<file path="config.mk">
export PLATFORM = ihp-sg13g2
export DESIGN_NAME = seq_detect_ctrl
export DESIGN_NICKNAME = d
export VERILOG_FILES = /design/src/rtl/seq_detect_pkg.sv /design/src/rtl/seq_match_core.sv /design/src/rtl/seq_detect_ctrl.sv
export SDC_FILE = /design/constraint.sdc
export NUM_CORES = 1
export LEC_CHECK = 0
export ABC_CLOCK_PERIOD_IN_PS = 2220
export BUFFER_PORTS_ARGS = -buffer_cell sg13g2_buf_2
export CORE_MARGIN = 20
export CORE_UTILIZATION = 45
export CTS_CLUSTER_SIZE = 5
export DETAILED_ROUTE_END_ITERATION = 10
export PLACE_DENSITY = 0.67
export SLEW_MARGIN = 10
export SYNTH_ARGS = -nofsm -noshare
export SYNTH_HDL_FRONTEND = slang
export SYNTH_HIERARCHICAL = 1
export SYNTH_SLANG_ARGS = --single-unit
export TNS_END_PERCENT = 100
</file>
<file path="constraint.sdc">
create_clock -name clk -period 2.22 [get_ports clk]
set_input_delay 0.111 -clock clk [delete_from_list [all_inputs] [get_ports clk]]
set_output_delay 0.111 -clock clk [all_outputs]
set_load 0.05 [all_outputs]
</file>
<file path="src/rtl/seq_detect_pkg.sv">
// Shared definitions for the serial pattern detection run controller.
//   - Default sizes for pattern length, match/target counters and timeout timer.
//   - LEN_W: width needed to hold a pattern length of 0..DEF_MAX_LEN.
//   - state_e: controller state encoding (IDLE, RUN).
package seq_detect_pkg;

    localparam int DEF_MAX_LEN = 8;
    localparam int DEF_CNT_W   = 8;
    localparam int DEF_TO_W    = 16;
    localparam int LEN_W       = $clog2(DEF_MAX_LEN + 1);

    typedef enum logic {
        ST_IDLE = 1'b0,
        ST_RUN  = 1'b1
    } state_e;

endpackage

</file>
<file path="src/rtl/seq_match_core.sv">
// Bit-level matcher: shifts accepted serial bits into a history register,
// tracks how many bits are usable (bits_seen, saturating at MAX_LEN) and
// compares the newest len bits against the pattern.
//   clk, rst_n   : clock, asynchronous active-low reset
//   clear_i      : job load; clears history and bits_seen
//   accept_i     : a bit is accepted this cycle (data_valid in RUN, no abort)
//   data_i       : the serial bit being accepted
//   pattern_i    : latched pattern, bit 0 = newest bit
//   len_i        : latched pattern length (1..MAX_LEN)
//   overlap_i    : 1 = keep history after a match
//   hit_o        : combinational; the accepted bit completes a match
module seq_match_core #(
    parameter int MAX_LEN = 8,
    parameter int LEN_W   = $clog2(MAX_LEN + 1)
) (
    input  logic               clk,
    input  logic               rst_n,
    input  logic               clear_i,
    input  logic               accept_i,
    input  logic               data_i,
    input  logic [MAX_LEN-1:0] pattern_i,
    input  logic [LEN_W-1:0]   len_i,
    input  logic               overlap_i,
    output logic               hit_o
);

    logic [MAX_LEN-1:0] hist_q, hist_d;
    logic [LEN_W-1:0]   seen_q, seen_d;
    logic [MAX_LEN-1:0] hist_next;
    logic [LEN_W-1:0]   seen_next;
    logic [MAX_LEN-1:0] mask;
    logic               hit;

    // Compare is done on the post-shift view so the hit is known in the
    // same cycle the completing bit is accepted.
    always_comb begin
        hist_next = {hist_q[MAX_LEN-2:0], data_i};
        seen_next = (seen_q == LEN_W'(MAX_LEN)) ? seen_q : seen_q + LEN_W'(1);
        for (int i = 0; i < MAX_LEN; i++) begin
            mask[i] = (LEN_W'(i) < len_i);
        end
        hit = accept_i && (seen_next >= len_i) &&
              ((hist_next & mask) == (pattern_i & mask));
    end

    assign hit_o = hit;

    always_comb begin
        hist_d = hist_q;
        seen_d = seen_q;
        if (clear_i) begin
            hist_d = '0;
            seen_d = '0;
        end else if (accept_i) begin
            hist_d = hist_next;
            // Non-overlapping mode: restart the bit count so stale history
            // cannot contribute to the next match.
            seen_d = (hit && !overlap_i) ? '0 : seen_next;
        end
    end

    always_ff @(posedge clk or negedge rst_n) begin
        if (!rst_n) begin
            hist_q <= '0;
            seen_q <= '0;
        end else begin
            hist_q <= hist_d;
            seen_q <= seen_d;
        end
    end

endmodule

</file>
<file path="src/rtl/seq_detect_ctrl.sv">
// Run controller for programmable serial pattern detection.
// A job (pattern, length, overlap mode, target count, timeout) is latched
// on start; valid-qualified bits are scanned in RUN, matches counted, and
// the job ends on target reached, timeout or abort.
//   clk, rst_n      : clock, asynchronous active-low reset
//   start           : job request, accepted only in IDLE
//   abort           : cancel, honoured in any state, no strobes
//   cfg_pattern/len/overlap/target/timeout : job configuration
//   data_valid, data_in : serial input stream
//   busy            : high while in RUN
//   match_pulse     : one-cycle strobe per match
//   match_count     : matches in current/last job (saturating)
//   done            : strobe, target reached (with final match_pulse)
//   timed_out       : strobe, cycle budget exhausted
//   cfg_err         : strobe, start rejected for bad cfg_len
// Priority within a cycle: abort > match > timeout.
module seq_detect_ctrl
    import seq_detect_pkg::*;
#(
    parameter int MAX_LEN = DEF_MAX_LEN,
    parameter int CNT_W   = DEF_CNT_W,
    parameter int TO_W    = DEF_TO_W
) (
    input  logic                         clk,
    input  logic                         rst_n,
    input  logic                         start,
    input  logic                         abort,
    input  logic [MAX_LEN-1:0]           cfg_pattern,
    input  logic [$clog2(MAX_LEN+1)-1:0] cfg_len,
    input  logic                         cfg_overlap,
    input  logic [CNT_W-1:0]             cfg_target,
    input  logic [TO_W-1:0]              cfg_timeout,
    input  logic                         data_valid,
    input  logic                         data_in,
    output logic                         busy,
    output logic                         match_pulse,
    output logic [CNT_W-1:0]             match_count,
    output logic                         done,
    output logic                         timed_out,
    output logic                         cfg_err
);

    localparam int LW = $clog2(MAX_LEN + 1);

    state_e             state_q, state_d;
    logic [MAX_LEN-1:0] pattern_q, pattern_d;
    logic [LW-1:0]      len_q, len_d;
    logic               overlap_q, overlap_d;
    logic [CNT_W-1:0]   target_q, target_d;
    logic [TO_W-1:0]    timeout_q, timeout_d;
    logic [TO_W-1:0]    timer_q, timer_d;
    logic [CNT_W-1:0]   count_q, count_d;
    logic               busy_q, busy_d;
    logic               pulse_q, pulse_d;
    logic               done_q, done_d;
    logic               to_q, to_d;
    logic               err_q, err_d;

    logic               load;
    logic               accept;
    logic               hit;
    logic               len_ok;
    logic               to_hit;
    logic               final_hit;
    logic [CNT_W:0]     count_p1;

    assign accept = (state_q == ST_RUN) && data_valid && !abort;

    seq_match_core #(
        .MAX_LEN (MAX_LEN),
        .LEN_W   (LW)
    ) u_core (
        .clk       (clk),
        .rst_n     (rst_n),
        .clear_i   (load),
        .accept_i  (accept),
        .data_i    (data_in),
        .pattern_i (pattern_q),
        .len_i     (len_q),
        .overlap_i (overlap_q),
        .hit_o     (hit)
    );

    always_comb begin
        len_ok    = (cfg_len != '0) && (cfg_len <= LW'(MAX_LEN));
        to_hit    = (timeout_q != '0) && (timer_q == timeout_q - TO_W'(1));
        // One extra bit so a saturated count can never alias a target value.
        count_p1  = {1'b0, count_q} + {{CNT_W{1'b0}}, 1'b1};
        final_hit = hit && (target_q != '0) && (count_p1 == {1'b0, target_q});
    end

    always_comb begin
        state_d   = state_q;
        pattern_d = pattern_q;
        len_d     = len_q;
        overlap_d = overlap_q;
        target_d  = target_q;
        timeout_d = timeout_q;
        timer_d   = timer_q;
        count_d   = count_q;
        pulse_d   = 1'b0;
        done_d    = 1'b0;
        to_d      = 1'b0;
        err_d     = 1'b0;
        load      = 1'b0;

        case (state_q)
            ST_IDLE: begin
                if (!abort && start) begin
                    if (len_ok) begin
                        load      = 1'b1;
                        state_d   = ST_RUN;
                        pattern_d = cfg_pattern;
                        len_d     = cfg_len;
                        overlap_d = cfg_overlap;
                        target_d  = cfg_target;
                        timeout_d = cfg_timeout;
                        timer_d   = '0;
                        count_d   = '0;
                    end else begin
                        err_d = 1'b1;
                    end
                end
            end
            ST_RUN: begin
                if (abort) begin
                    state_d = ST_IDLE;
                end else begin
                    timer_d = timer_q + TO_W'(1);
                    if (hit) begin
                        pulse_d = 1'b1;
                        count_d = (count_q == '1) ? count_q : count_p1[CNT_W-1:0];
                        if (final_hit) begin
                            done_d  = 1'b1;
                            state_d = ST_IDLE;
                        end
                    end
                    // A final match in the same cycle wins over the timeout.
                    if (to_hit && !final_hit) begin
                        to_d    = 1'b1;
                        state_d = ST_IDLE;
                    end
                end
            end
            default: state_d = ST_IDLE;
        endcase

        busy_d = (state_d == ST_RUN);
    end

    always_ff @(posedge clk or negedge rst_n) begin
        if (!rst_n) begin
            state_q   <= ST_IDLE;
            pattern_q <= '0;
            len_q     <= '0;
            overlap_q <= 1'b0;
            target_q  <= '0;
            timeout_q <= '0;
            timer_q   <= '0;
            count_q   <= '0;
            busy_q    <= 1'b0;
            pulse_q   <= 1'b0;
            done_q    <= 1'b0;
            to_q      <= 1'b0;
            err_q     <= 1'b0;
        end else begin
            state_q   <= state_d;
            pattern_q <= pattern_d;
            len_q     <= len_d;
            overlap_q <= overlap_d;
            target_q  <= target_d;
            timeout_q <= timeout_d;
            timer_q   <= timer_d;
            count_q   <= count_d;
            busy_q    <= busy_d;
            pulse_q   <= pulse_d;
            done_q    <= done_d;
            to_q      <= to_d;
            err_q     <= err_d;
        end
    end

    assign busy        = busy_q;
    assign match_pulse = pulse_q;
    assign match_count = count_q;
    assign done        = done_q;
    assign timed_out   = to_q;
    assign cfg_err     = err_q;

endmodule
</file>
=== After elaboration in Yosys (flattened, before gate mapping) ===
Index checks and enable logic that the tools add are counted.

* Logic and storage cells: 99
* Bits of input ports: 43
* Register bits: 77

* Reductions and logical operators: 21
* Order comparisons: 10
* Muxes and demuxes: 37
* Equality and inequality tests: 10
* Bitwise logic cells: 3
* $add $sub $neg: 4

{| class="wikitable"
|+ Operators by type and width
! operator !! number
|-
| $mux 16 || 3
|-
| $mux 8 || 5
|-
| $pmux 16 s2 || 1
|-
| $mux 1 || 20
|-
| $add 16x1->16 const B || 1
|-
| $and 8x8->8 || 2
|-
| $eq 16x16->1 || 1
|-
| $lt 3x4->1 const A || 4
|-
| $mux 4 || 4
|-
| $pmux 8 s2 || 1
|-
| $reduce_bool 16->1 || 1
|-
| $sub 16x1->16 const B || 1
|-
| $mux 7 || 2
|-
| $logic_and 1x1->1 || 11
|-
| $add 8x1->9 const B || 1
|-
| $eq 9x8->1 || 1
|-
| $eq 8x8->1 || 1
|-
| $eq 8x8->1 const B || 1
|-
| $lt 1x4->1 const A || 2
|-
| $lt 2x4->1 const A || 2
|-
| $ne 2x2->1 const B || 4
|-
| $reduce_bool 8->1 || 1
|-
| $reduce_and 3->1 || 2
|-
| $reduce_and 5->1 || 1
|-
| other kinds (10) || 12
|}

=== Depth between registers and ports, before layout ===
Gate-level depths: netlist of the first run.

* Depth in word-level cells: 12
* Depth in mapped cells: 14
* Depth with buffers taken out: 13

=== Cells and area by module ===
Netlist of the first run, hierarchy kept.

{| class="wikitable"
|+ Modules (own cells, without submodules)
! module !! cells an instance !! times used !! area an instance (sq um) !! seq. area each (sq um)
|-
| seq_detect_ctrl || 346 || 1 || 6448.3 || 3233.3
|-
| seq_match_core || 99 || 1 || 1368.0 || 538.9
|}

=== Worst setup path before layout of the first run ===
No wires, ideal clock.

* Path kind: register to register
* Start: reg busy (netlist name)
* End: reg count_q[5] (netlist: match_count[5])
* Arrival: 1.808 ns
* Setup slack: 0.293 ns
* Required time: 2.100 ns
* Stages on the path, launching flop included: 15
* Library setup time: 0.120 ns
* Buffers on the path: 1
* Cells stage by stage: dfrbpq_1 -> nor2b_2 -> and2_1 -> inv_1 -> a21oi_1 -> nand4_1 -> a221oi_1 -> and2_1 -> nand2_2 -> inv_1 -> nand2_2 -> and2_1 -> buf_8 -> a21o_1 -> a21o_1

{| class="wikitable"
|+ RTL lines
! what !! line !! RTL
|-
| to (signal assigned) || seq_detect_ctrl.sv:174 || <nowiki>count_q <= count_d;</nowiki>
|-
| to (decl) || seq_detect_ctrl.sv:52 || <nowiki>logic [CNT_W-1:0] count_q, count_d;</nowiki>
|}

==> results.json, run 1 <==
{
  "skew_ns": 0.003905,
  "synth_area_um2": 7816,
  "cp.required_ns": 2.44,
  "ys_warn_count": 4,
  "slew_violations": 0,
  "violations": "max-fanout violations",
  "p_per_area_nw_per_um2": 401.2,
  "avgSynthCellArea_um2": 17.57,
  "cp_top_family": "simple AND/OR/NAND/NOR gates",
  "yosys.area.top_type_share": 0.4826,
  "path_max_fanout": 7,
  "finalSetupViolations": 0,
  "cts_tree": "built",
  "finalSetupTns_ns": 0,
  "switching_share": 0.2013,
  "slowest_delay_ns": 0.22,
  "nNetsFinal": 619,
  "wl_mm": 14.19,
  "synthCells": 445,
  "power_frac_seq": 0.612,
  "cp-start-kind": "flop",
  "finalCritPeriodShare": 0.8893,
  "max_slew.worst_pin.slew_ns": 0.2455,
  "cp-end-kind": "flop",
  "die_x_um": 171.8,
  "synth_nets": 488,
  "layout-drive-gt1-share": 0.1438,
  "power.switching_mw": 0.7615,
  "cp_num_cells": 13,
  "tap_cells": 0,
  "fin_crit_ns": 1.974,
  "fill_cells": 907,
  "path_common_cell": "and2_1",
  "holdCritPathClass": "in -> reg",
  "path_class": "reg -> reg",
  "outcome": "finished, violations left",
  "grt_max_degree": 17,
  "ys.flop_type": "dfrbpq_1",
  "cp.arrival_ns": 2.20,
  "max_freq_ghz": 0.5065,
  "pre_cts_ws_ns": 0.2506,
  "ir_drop_uv": 5742,
  "post-route-drc-count": 0,
  "dpl.hpwl_mm": 10.86,
  "drt_first_pass_iters": 4,
  "ctsHtreeMaxLevel": 4,
  "maxSlewHeadroom": 0.9021,
  "synth_top_cell_by_area": "dfrbpq_1",
  "via_per_inst": 6.055,
  "ys_seq_area_frac": 0.4826,
  "pwr-share-clk": 0.239,
  "gp_congestion": 0.4920,
  "rsz0062_at_grt": "false",
  "vias": 3494,
  "crit_buf_inv": 2,
  "track_usage": 0.06830,
  "drv_fanout": 1,
  "synth_area_leaders": "dfrbpq_1 48%, mux2_1 9.7%, xor2_1 4.8%, nand2_1 4.1%, o21ai_1 3.7%",
  "p_int_mw": 3.020,
  "ant_nets": 0,
  "area_growth_syn_to_layout_pct": 20.61,
  "grt_pass1_wl_mm": 23.13,
  "grt-ovfl-total": 0,
  "reg2reg_depth": 13,
  "worst_slack_ns": 0.2457,
  "path_cells": "nor2b_2 > and2_1 > inv_1 > a21oi_1 > nand4_1 > a221oi_1 > and2_1 > nand2_2 > inv_1 > nand2_2 > and2_1 > a21o_1 > a21o_1",
  "numCtsBuffers": 17,
  "antenna_found_initial": 0,
  "synth.distinct_cells": 36,
  "clockRootBuffer": "buf_4",
  "portBuffers": 55,
  "cap_violations": 0,
  "first_global_vias": 3710,
  "pin_count": 56,
  "clk_path_buf_depth": 2,
  "clkLatencyLatePin_ns": 0.34,
  "drt_iter0_drc": 161,
  "yosys_register_bits": 77,
  "whs_path_depth": 4,
  "coreArea_um2": 16900,
  "p_leak_nw": 524.9,
  "dieArea_um2": 29510,
  "wl_per_cell_um": 24.59,
  "placementRows": 34,
  "hold_viol_final": 0,
  "cp_slowest_cell": "dfrbpq_1",
  "ctsResizeCount": 0,
  "antenna_cells": 0,
  "start_util": 0.4624,
  "power.share.combinational": 0.149,
  "clock-sinks": 77,
  "clkSlewWorstSetupHoldPaths_ns": 0.03,
  "die_h_um": 171.8
}
layer usage:
metal / GRT usage / vias to the layer above / wire length [um]
Metal1: - / 1874 / -
Metal4: 0.001564 / 0 / 180
Metal2: 0.1687 / 1577 / 7670
Metal5: 0 / - / 0
Metal3: 0.1097 / 43 / 6338
worst reg2reg max path, delay by kind of cell, from the launching register on:
family	cells	stage delay [ns]
AND/OR/NAND/NOR	7	1.03
buffers and inverters	2	0.17
flip-flops	1	0.22
AO/OA/AOI/OAI	4	0.44
cell type report:
type	instances	area, um2	area share
Multi-Input combinational cell	336	3781	0.4011
Sequential cell	77	3772	0.4001
Timing Repair Buffer	124	1355	0.1438
Clock buffer	17	391.9	0.04157
Inverter	20	110.7	0.01174
Clock inverter	3	16.33	0.001732
metrics by stage:
step	instances	area (um2)	utilization	hold slack (ns)	power, mW
floorplan	445	7816	-	0.2066	2.684
global placement	518	8383	0.4959	0.2763	2.831
detailed placement	518	8383	0.4959	0.2759	2.856
CTS	576	9411	0.5568	0.002451	3.805
global route	577	9428	0.5578	0.005427	3.946
finish	577	9428	0.5578	0.02011	3.783
repair_timing:
action,4_1_cts,5_1_grt
hold buffers,38,1
endpoints found under the hold margin,38,2
setup buffers,0,0
flip-flops by register name, indices dropped and copies added (netlist names):
register	count
busy	1
cfg_err	1
done	1
len_q	4
match_count	8
match_pulse	1
overlap_q	1
pattern_q	8
target_q	8
timed_out	1
timeout_q	16
timer_q	16
u_core/hist_q	7
u_core/seen_q	4
cell families after synthesis:
kind of cell	synth area share
multiplexers	0.09749
buffers and inverters	0.03366
AND/OR/NAND/NOR	0.2217
XOR/XNOR	0.08357
flip-flops	0.4826
AO/OA/AOI/OAI	0.08100
Yosys cell counts, drive strengths merged (6+ instances only):
library cell / count
nor3: 12
a21o: 7
nand4: 14
mux2: 42
o21ai: 32
inv: 20
nand2b: 9
nand2: 46
nor4: 9
xor2: 26
nand3: 14
a21oi: 18
nor2: 32
dfrbpq: 77
nand3b: 6
or3: 6
and2: 16
buf: 12
xnor2: 19
power by group through the flow:
stage / registers [mW] / clock network, mW / logic, mW
CTS: 2.32 / 0.923 / 0.563
global route: 2.34 / 0.975 / 0.628
finish: 2.32 / 0.902 / 0.564
floorplan: 2.29 / 0 / 0.394
global placement: 2.33 / 0 / 0.503
detailed placement: 2.34 / 0 / 0.520
final timing paths:
check                      slack, ns             start               end
max in group asynchronous       1.17             rst_n  u_core/seen_q[2]
setup reg to reg                0.25              busy    match_count[5]
setup / recovery                0.25              busy    match_count[5]
hold / removal                  0.02             abort           cfg_err
min in group asynchronous       0.37             rst_n     timeout_q[15]
hold reg to reg                 0.31  u_core/hist_q[6]  u_core/hist_q[6]
placed cells by master, fill, tap and decap left out, types with 9 or more instances in the layout:
cell type	synthesis	final
and2_1	15	15
xnor2_1	19	19
mux2_1	42	42
inv_1	19	22
nand4_1	14	14
xor2_1	26	26
buf_8	3	16
nor2_1	32	32
a21oi_1	18	18
nand2_1	44	44
dlygate4sd3_1	0	39
buf_2	5	56
dfrbpq_1	77	77
nand2b_1	9	9
o21ai_1	32	32
buf_1	3	29
nand3_1	14	14
nor3_1	10	10
(Power assumes the default switching activity.)
==> run 2, diff against run 1 <==
--- a/config.mk
+++ b/config.mk
@@ -11,7 +11,7 @@
 export CORE_UTILIZATION = 45
 export CTS_CLUSTER_SIZE = 5
 export DETAILED_ROUTE_END_ITERATION = 10
-export PLACE_DENSITY = 0.67
+export PLACE_DENSITY = 0.7
 export SLEW_MARGIN = 10
 export SYNTH_ARGS = -nofsm -noshare
 export SYNTH_HDL_FRONTEND = slang
==> run 2 against run 1 <==
  * The run still ends with max-fanout violations unresolved
  * Clock power about the same
  * Cell count unchanged
  * Largest power group unchanged
  * Flip-flop and latch count unchanged
  * Critical path depth unchanged
  * Count of clock-buffer cells in the layout unchanged
  * Sequential share of layout area about the same
==> results.json, run 2 (synthesis gave the netlist of run 1 again) <==
{
  "fin_crit_ns": 1.989,
  "reg.largest.list": "timeout_q: 16 flops, timer_q: 16 flops",
  "hp-start": "abort",
  "hold_end": "cfg_err",
  "pin_count": 56,
  "cp_slowest_cell": "dfrbpq_1",
  "post-route-util": 0.5584,
  "fin_cells": 577,
  "maxSlewHeadroom": 0.8944,
  "portBuffers": 55,
  "most-common-layout-cells": "77 x dfrbpq_1, 57 x buf_2, 44 x nand2_1",
  "whs_path_depth": 4,
  "finalCritPeriodShare": 0.8958,
  "clk_path_buf_depth": 2,
  "reg2reg_to": "match_count[5]",
  "cts_tree": "built",
  "max_slew.worst_pin.slew_ns": 0.2649,
  "nNetsFinal": 619,
  "post-cts-setup-buffers": 0,
  "cap_violations": 0,
  "reg2reg_depth": 13,
  "placementRows": 34,
  "rsz0062_at_grt": "false",
  "die_x_um": 171.8,
  "path_class": "reg -> reg",
  "p_per_area_nw_per_um2": 401.0,
  "cp.arrival_ns": 2.21,
  "finalSetupTns_ns": 0,
  "clockRootBuffer": "buf_4",
  "grt_pass1_wl_mm": 22.73,
  "post-route-drc-count": 0,
  "wl_per_cell_um": 24.68,
  "layout_commonest_cell": "dfrbpq_1",
  "path_cells": "nor2b_2 > and2_1 > inv_1 > a21oi_1 > nand4_1 > a221oi_1 > and2_1 > nand2_2 > inv_1 > nand2_2 > and2_1 > a21o_1 > a21o_1",
  "tap_cells": 0,
  "ir_drop_uv": 6495,
  "whs_ns": 0.03420,
  "vias": 3532,
  "dpl.hpwl_mm": 10.83,
  "finalSetupViolations": 0,
  "die_h_um": 171.8,
  "via_per_inst": 6.121,
  "drt_first_pass_iters": 4,
  "first_global_vias": 3554,
  "gp_congestion": 0.4825,
  "outcome": "finished, violations left",
  "slew_violations": 0,
  "drt_iter0_drc": 242,
  "wl_mm": 14.24,
  "layout-drive-gt1-share": 0.1456,
  "cp_top_family": "simple AND/OR/NAND/NOR gates",
  "drv_fanout": 1,
  "holdCritPathClass": "in -> reg",
  "antenna_found_initial": 0,
  "slowest_delay_ns": 0.22,
  "cp.required_ns": 2.44,
  "clkLatencyLatePin_ns": 0.34,
  "crit_buf_inv": 2,
  "fill_cells": 909,
  "place_area_um2": 8377,
  "antenna_cells": 0,
  "post-route-cell-area_um2": 9439,
  "start_util": 0.4624,
  "cp-start-kind": "flop",
  "grt_max_degree": 17,
  "path_common_cell": "and2_1",
  "hold_viol_final": 0,
  "numCtsBuffers": 17,
  "violations": "max-fanout violations",
  "grt-ovfl-total": 0,
  "area_growth_syn_to_layout_pct": 20.75,
  "r2r_setup_slack_ns": 0.23,
  "worst_r2r_startpoint": "busy",
  "coreArea_um2": 16900,
  "cp-end-kind": "flop",
  "track_usage": 0.06817,
  "place_inst": 517,
  "clkSlewWorstSetupHoldPaths_ns": 0.03,
  "clock-sinks": 77,
  "dieArea_um2": 29510,
  "skew_ns": 0.004912,
  "p_leak_nw": 526.1,
  "path_max_fanout": 7,
  "ctsHtreeMaxLevel": 4,
  "ant_nets": 0,
  "max_freq_ghz": 0.5029
}
==> run 2: cell count changes in the layout (fill, tap and decap cells not counted) <==
cell           delta
dlygate4sd3_1     +1
buf_1             -2
buf_2             +1
==> run 2: layout make-up <==
class                           instances  area (um2)  share of cell area
Sequential cell                        77        3772              0.3997
Inverter                               20       110.7             0.01173
Clock buffer                           17       391.9             0.04152
Clock inverter                          3       16.33            0.001730
Multi-Input combinational cell        336        3781              0.4006
Timing Repair Buffer                  124        1366              0.1448
==> run 2: metal layers <==
metal	vias to the layer above	wire [um]	track usage	part of all wire
Metal1	1890	-	-	-
Metal2	1578	7736	0.1717	0.54
Metal3	64	6215	0.1082	0.44
Metal4	0	286	0	0.020
Metal5	-	0	0	0
==> run 2: worst reg2reg max path, stage delays in order, from the launching register on <==
cell	delay [ns]
dfrbpq_1	0.22
nor2b_2	0.20
and2_1	0.19
inv_1	0.07
a21oi_1	0.08
nand4_1	0.13
a221oi_1	0.15
and2_1	0.16
nand2_2	0.09
inv_1	0.08
nand2_2	0.12
and2_1	0.16
a21o_1	0.12
a21o_1	0.11
==> run 2: worst max-delay path by stage <==
stage | from | endpoint | slack (ns) | depth (start not counted)
after detailed placement | busy | match_count[5] | 0.25 | 13
final | busy | match_count[5] | 0.23 | 13
after floorplan | busy | match_count[5] | 0.29 | 14
after global placement | busy | match_count[5] | 0.40 | 13
after CTS | busy | match_count[5] | 0.25 | 13
after global routing | busy | match_count[5] | 0.05 | 13
==> run 2: metrics by stage <==
stage | power, mW | setup WS (ns)
after floorplan | 2.684 | 0.2927
after global placement | 2.827 | 0.4050
after detailed placement | 2.853 | 0.2535
after CTS | 3.795 | 0.2482
after global routing | 3.939 | 0.04773
final | 3.785 | 0.2314
==> run 2: power by group <==
| part | switching, mW | internal [mW] |
|---|---|---|
| registers | 0.167 | 2.15 |
| clock network | 0.353 | 0.547 |
| logic | 0.243 | 0.324 |
| total | 0.763 | 3.02 |
==> run 2: timing repair <==
action	CTS	global route
endpoints found under the setup margin	0	0
hold endpoints to repair	39	1
hold buffers	39	1
resized for setup	0	0
